===== src/rtl/mac_neuron.sv =====
// mac_neuron: single neuron with a signed fixed-point multiply-accumulate.
//
// An input vector is taken on a valid/ready handshake, then one product
// vector[i]*weight[i] is accumulated per cycle. The accumulator is rescaled
// by FRAC_BITS, saturated to DATA_WIDTH and passed through the activation
// chosen by ACTIVATION ("relu", "linear" or "leaky"). Weights and the bias
// can be rewritten at run time whenever no computation is in flight.
//
// Ports:
//   clock           rising-edge clock
//   reset           asynchronous, active-high reset
//   in_valid        input vector valid
//   in_ready        high in IDLE: a vector can be accepted
//   inputs          NUM_INPUTS signed entries, entry i at [i*DATA_WIDTH +: DATA_WIDTH]
//   out_valid       out holds a result
//   out_ready       consumer takes the result
//   out             signed activated result
//   weight_write    write strobe (honoured in IDLE and DONE only)
//   weight_address  0..NUM_INPUTS-1 selects a weight, NUM_INPUTS the bias
//   weight_data     value to write
module mac_neuron #(
  parameter int    DATA_WIDTH = 16,
  parameter int    FRAC_BITS  = 8,
  parameter int    NUM_INPUTS = 16,
  parameter string ACTIVATION = "relu"
) (
  input  logic                               clock,
  input  logic                               reset,
  input  logic                               in_valid,
  output logic                               in_ready,
  input  logic [DATA_WIDTH*NUM_INPUTS-1:0]   inputs,
  output logic                               out_valid,
  input  logic                               out_ready,
  output logic [DATA_WIDTH-1:0]              out,
  input  logic                               weight_write,
  input  logic [$clog2(NUM_INPUTS+1)-1:0]    weight_address,
  input  logic [DATA_WIDTH-1:0]              weight_data
);

  localparam int ADDR_W = $clog2(NUM_INPUTS + 1);
  localparam int IDX_W  = $clog2(NUM_INPUTS);
  localparam int PROD_W = 2 * DATA_WIDTH;
  // Wide enough for NUM_INPUTS full products plus the shifted bias.
  localparam int ACC_W  = 2 * DATA_WIDTH + $clog2(NUM_INPUTS) + 1;

  localparam logic [IDX_W-1:0]  LAST_IDX  = IDX_W'(NUM_INPUTS - 1);
  localparam logic [ADDR_W-1:0] BIAS_ADDR = ADDR_W'(NUM_INPUTS);
  localparam logic [1:0] ACT_SEL = (ACTIVATION == "linear") ? 2'd1 :
                                   ((ACTIVATION == "leaky") ? 2'd2 : 2'd0);

  localparam logic signed [ACC_W-1:0] SAT_MAX =
    {{(ACC_W-DATA_WIDTH+1){1'b0}}, {(DATA_WIDTH-1){1'b1}}};
  localparam logic signed [ACC_W-1:0] SAT_MIN =
    {{(ACC_W-DATA_WIDTH+1){1'b1}}, {(DATA_WIDTH-1){1'b0}}};

  typedef enum logic [1:0] {
    ST_IDLE     = 2'd0,
    ST_MAC      = 2'd1,
    ST_ACTIVATE = 2'd2,
    ST_DONE     = 2'd3
  } state_t;

  state_t                        state_r;
  state_t                        state_s;
  logic signed [DATA_WIDTH-1:0]  vector_r  [NUM_INPUTS];
  logic signed [DATA_WIDTH-1:0]  weights_r [NUM_INPUTS];
  logic signed [DATA_WIDTH-1:0]  bias_r;
  logic signed [ACC_W-1:0]       acc_r;
  logic [IDX_W-1:0]              index_r;
  logic signed [DATA_WIDTH-1:0]  out_r;
  logic                          in_ready_r;
  logic                          out_valid_r;

  logic signed [PROD_W-1:0]      prod_s;
  logic signed [ACC_W-1:0]       prod_ext_s;
  logic signed [ACC_W-1:0]       bias_ext_s;
  logic                          wr_en_s;

  // Rescale, saturate and activate an accumulator value.
  function automatic logic signed [DATA_WIDTH-1:0] activate(
    input logic signed [ACC_W-1:0] acc
  );
    logic signed [ACC_W-1:0]      x;
    logic signed [DATA_WIDTH-1:0] sat;
    logic signed [DATA_WIDTH-1:0] res;
    x = acc >>> FRAC_BITS;
    if (x > SAT_MAX) begin
      sat = SAT_MAX[DATA_WIDTH-1:0];
    end else if (x < SAT_MIN) begin
      sat = SAT_MIN[DATA_WIDTH-1:0];
    end else begin
      sat = x[DATA_WIDTH-1:0];
    end
    case (ACT_SEL)
      2'd0:    res = sat[DATA_WIDTH-1] ? {DATA_WIDTH{1'b0}} : sat;
      2'd1:    res = sat;
      2'd2:    res = sat[DATA_WIDTH-1] ? (sat >>> 3) : sat;
      default: res = sat;
    endcase
    return res;
  endfunction

  // Current product, sign-extended operands, plus accumulator-width views.
  always_comb begin
    prod_s     = PROD_W'(vector_r[index_r]) * PROD_W'(weights_r[index_r]);
    prod_ext_s = ACC_W'(prod_s);
    bias_ext_s = ACC_W'(bias_r) <<< FRAC_BITS;
    wr_en_s    = weight_write && ((state_r == ST_IDLE) || (state_r == ST_DONE));
  end

  // Next-state logic.
  always_comb begin
    state_s = state_r;
    case (state_r)
      ST_IDLE: begin
        if (in_valid) begin
          state_s = ST_MAC;
        end else begin
          state_s = ST_IDLE;
        end
      end
      ST_MAC: begin
        if (index_r == LAST_IDX) begin
          state_s = ST_ACTIVATE;
        end else begin
          state_s = ST_MAC;
        end
      end
      ST_ACTIVATE: state_s = ST_DONE;
      ST_DONE: begin
        if (out_ready) begin
          state_s = ST_IDLE;
        end else begin
          state_s = ST_DONE;
        end
      end
      default: state_s = ST_IDLE;
    endcase
  end

  // State register.
  always_ff @(posedge clock or posedge reset) begin
    if (reset) begin
      state_r <= ST_IDLE;
    end else begin
      state_r <= state_s;
    end
  end

  // Datapath: vector capture, accumulation, result and handshake flags.
  always_ff @(posedge clock or posedge reset) begin
    if (reset) begin
      for (int i = 0; i < NUM_INPUTS; i++) begin
        vector_r[i] <= {DATA_WIDTH{1'b0}};
      end
      acc_r       <= {ACC_W{1'b0}};
      index_r     <= {IDX_W{1'b0}};
      out_r       <= {DATA_WIDTH{1'b0}};
      in_ready_r  <= 1'b1;
      out_valid_r <= 1'b0;
    end else begin
      case (state_r)
        ST_IDLE: begin
          if (in_valid) begin
            for (int i = 0; i < NUM_INPUTS; i++) begin
              vector_r[i] <= inputs[i*DATA_WIDTH +: DATA_WIDTH];
            end
            // bias_r is the pre-write value even if a write lands this edge.
            acc_r   <= bias_ext_s;
            index_r <= {IDX_W{1'b0}};
          end
        end
        ST_MAC: begin
          acc_r   <= acc_r + prod_ext_s;
          index_r <= index_r + IDX_W'(1);
        end
        ST_ACTIVATE: out_r <= activate(acc_r);
        ST_DONE: begin
        end
        default: begin
        end
      endcase
      in_ready_r  <= (state_s == ST_IDLE);
      out_valid_r <= (state_s == ST_DONE);
    end
  end

  // Weight and bias storage; writes only land while no computation runs.
  always_ff @(posedge clock or posedge reset) begin
    if (reset) begin
      for (int i = 0; i < NUM_INPUTS; i++) begin
        weights_r[i] <= {DATA_WIDTH{1'b0}};
      end
      bias_r <= {DATA_WIDTH{1'b0}};
    end else if (wr_en_s) begin
      for (int i = 0; i < NUM_INPUTS; i++) begin
        if (weight_address == ADDR_W'(i)) begin
          weights_r[i] <= weight_data;
        end
      end
      if (weight_address == BIAS_ADDR) begin
        bias_r <= weight_data;
      end
    end
  end

  assign in_ready  = in_ready_r;
  assign out_valid = out_valid_r;
  assign out       = out_r;

endmodule

===== config.mk =====
export PLATFORM = asap7
export DESIGN_NAME = mac_neuron
export DESIGN_NICKNAME = d
export VERILOG_FILES = /design/src/rtl/mac_neuron.sv
export SDC_FILE = /design/constraint.sdc
export NUM_CORES = 2
export LEC_CHECK = 0
export ABC_AREA = 1
export BUFFER_PORTS_ARGS = -buffer_cell BUFx4_ASAP7_75t_R
export CAP_MARGIN = 30
export CORE_MARGIN = 1
export CORE_UTILIZATION = 50
export CORNER = TC
export CTS_CLUSTER_SIZE = 10
export DETAILED_ROUTE_END_ITERATION = 16
export PLACE_DENSITY_LB_ADDON = 0.2
export SETUP_SLACK_MARGIN = 30.0
export SYNTH_ARGS = -nofsm -noshare
export SYNTH_HDL_FRONTEND = slang
export SYNTH_SLANG_ARGS = --single-unit

===== constraint.sdc =====
# times in ps, capacitances in fF
create_clock -name clock -period 2580 [get_ports clock]
set_clock_uncertainty 20 [all_clocks]
set_input_delay 516 -clock clock [delete_from_list [all_inputs] [get_ports clock]]
set_output_delay 516 -clock clock [all_outputs]
set_load 2 [all_outputs]

==> run summary <==
Status: finished, violations left
Failing checks: max-slew violations
CORE AREA: 0.00123 mm2
Prevailing post-synth register cell: DFFASRHQNx1
All-Layer GR Usage: 13.5%
Relative slew slack: -11.2%
Vias in the first global route: 39763
TritonCTS clock tree: done
First drt pass iteration count: 4
# rows: 130
Final core utilization: 56.2%
Final setup viols: 0
Final ANT Viol Nets: 0
Final period utilization: 64.8%
Max-Cap Viols: 0
P&R area growth vs syn: 12.0%
Synth top area cells: DFFASRHQNx1 36%, AO21x1 12%, NOR2x1 12%, FAx1 9.5%, INVx1 4.9%
DRT iter0 DRCs: 1350
CTS clk-pin slew, worst paths: 12 ps
Seq/Total Area, Yosys: 36.0%
M3 wire len: 7590 um
Max-slew violation count: 29
CP top delay family: adder cells
Fmax: 598 MHz
Global-route wire length before repair: 23300 um
Area leader, netlist: DFFASRHQNx1
RSZ-0062 raised after global routing: false
I/O Buffers: 298
Die ar.: 0.00138 mm2
Post-CTS Hold Buffers: 0
Most frequent cells in the layout: 859 x AO21x1, 829 x NOR2x1, 685 x INVx1
Avg Cell Area, Syn: 0.130 um2
Share of cells above drive strength 1: 17.0%
Grt total ovfl: 0
Yosys cell types: 48
Critical setup path kind: register to register
Share of the synthesized area in the top cell type: 36.0%
Commonest non-fill, non-tap cell in the layout: AO21x1
Worst Hold Class: register to register
Final wirelength: 15500 um
I/O pins: 300
Synth warn: 1
TritonCTS Buffers: 68
Vias: 43935
Mapped Cells: 4774
Critical path arrival: 1728 ps
Crit path launch type: register
Vias per Instance: 7.54
Filler Cell Count: 6652
#FFs+latches synth: 588
CP max stage delay: 211 ps
Required @ worst endpoint: 2636 ps
Slowest CP cell: FAx1
Synthesized area: 619 um2
FFs w/ async S/R, synth: 100%
Final min period: 1672 ps
Chip width: 37.2 um
CP dominant cell by count: FAx1
Post-CTS resize count: 0
M2 wire length: 5460 um
Post-detail-place hpwl: 11000 um
Worst skew pair latency: 107 ps
Crit path buffers/inverters: 8
Slew @ Worst Pin: 356 ps
Layout net count: 6069
Fin Setup TNS: 0 ps
Routed wire length on M4: 1840 um
Worst Setup End Kind: register
Post-CTS setup buffers: 0
Initial Util: 50.2%
Vert. Die Dim: 37.2 um
Clock Path Buffers: 3
Fin. Hold Viols: 0
Final GP Congestion: 0.620
CTS root buffer: BUFx8
Largest net degree at the start of global routing: 137
Diode count: 0
Worst-path fanout max: 60
Drt wl/cell: 2.66 um
DRC Markers: 0
H-tree depth: 3
Clock sinks: 588
==> cell type report <==
cell class | instances | area, um2 | share of cell area (%)
multi-input cells | 3202 | 343 | 49.5
well taps | 326 | 9.51 | 1.37
inverters | 693 | 30.6 | 4.42
clock buffers | 70 | 21.0 | 3.03
repair buffers | 356 | 38.5 | 5.56
clock inverters | 5 | 2.25 | 0.324
flip-flops and latches | 588 | 223 | 32.1
tie cells | 589 | 25.8 | 3.71
==> kinds of logic (layout without fill, tap and decap cells) <==
kind of cell             after synthesis  in the layout  synth area share [%]
buffers and inverters                982           1124                  8.58
flip-flops                           588            588                  36.0
AO/OA/AOI/OAI                       1384           1384                  22.0
AND/OR/NAND/NOR                     1389           1389                  20.2
XOR/XNOR                             138            138                  3.58
other                                  2            589                0.0141
adder cells (fa/ha/maj)              291            291                  9.57
==> sequential cells by signal, summed over array words and instances, names as in the netlist <==
register,cells
acc_r,37
weights_r,256
state_r,2
out_valid,1
in_ready,1
bias_r,16
out,15
vector_r,256
index_r,4
==> final timing paths <==
path	startpoint	end	slack [ps]	depth (start not counted)
hold reg to reg	acc_r[4]	acc_r[4]	37	1
hold / removal	acc_r[4]	acc_r[4]	37	1
max in group asynchronous	reset	weights_r[207]	1690	5
min in group asynchronous	reset	vector_r[53]	413	2
setup / recovery	index_r[1]	acc_r[30]	908	29
setup reg to reg	index_r[1]	acc_r[30]	908	29
==> stage by stage <==
| step | hold slack (ps) | cells | cell area (um2) | setup WS (ps) |
|---|---|---|---|---|
| 3_3_place_gp | 36.4 | 5746 | 667 | 981 |
| 2_1_floorplan | 34.3 | 5361 | 645 | 926 |
| 4_1_cts | 36.7 | 5823 | 691 | 937 |
| 3_5_place_dp | 36.8 | 5748 | 668 | 940 |
| 5_1_grt | 38.7 | 5829 | 694 | 851 |
| 6_report | 37.4 | 5829 | 694 | 908 |
==> Yosys cell counts (all sizes together) (64+ instances only) <==
library cell,n
AND2,150
AND3,64
AO21,859
AOI21,127
BUF,289
DFFASRHQN,588
FA,289
INV,693
NAND2,213
NOR2,838
OA21,147
OAI21,157
OR3,72
XOR2,116
==> per-layer routing <==
metal	vias up	share of wire (%)	track usage, %
M7	-	0.026	0
M6	2	0.019	0
M5	4	3.9	3.54
M4	404	12	3.54
M3	3102	49	27.0
M2	25108	35	32.1
M1	15315	-	-
==> worst reg2reg max path, delay by kind of cell (launching register included) <==
family	cells	stage delay [ps]
buf+inv	8	483
xor+xnor	2	90
simple gates	7	236
fa+ha+maj	5	486
compound gates	7	188
flops	1	142
Power is not shown: default switching activity piles up to over one toggle a cycle in this logic, so the estimate is an artifact.
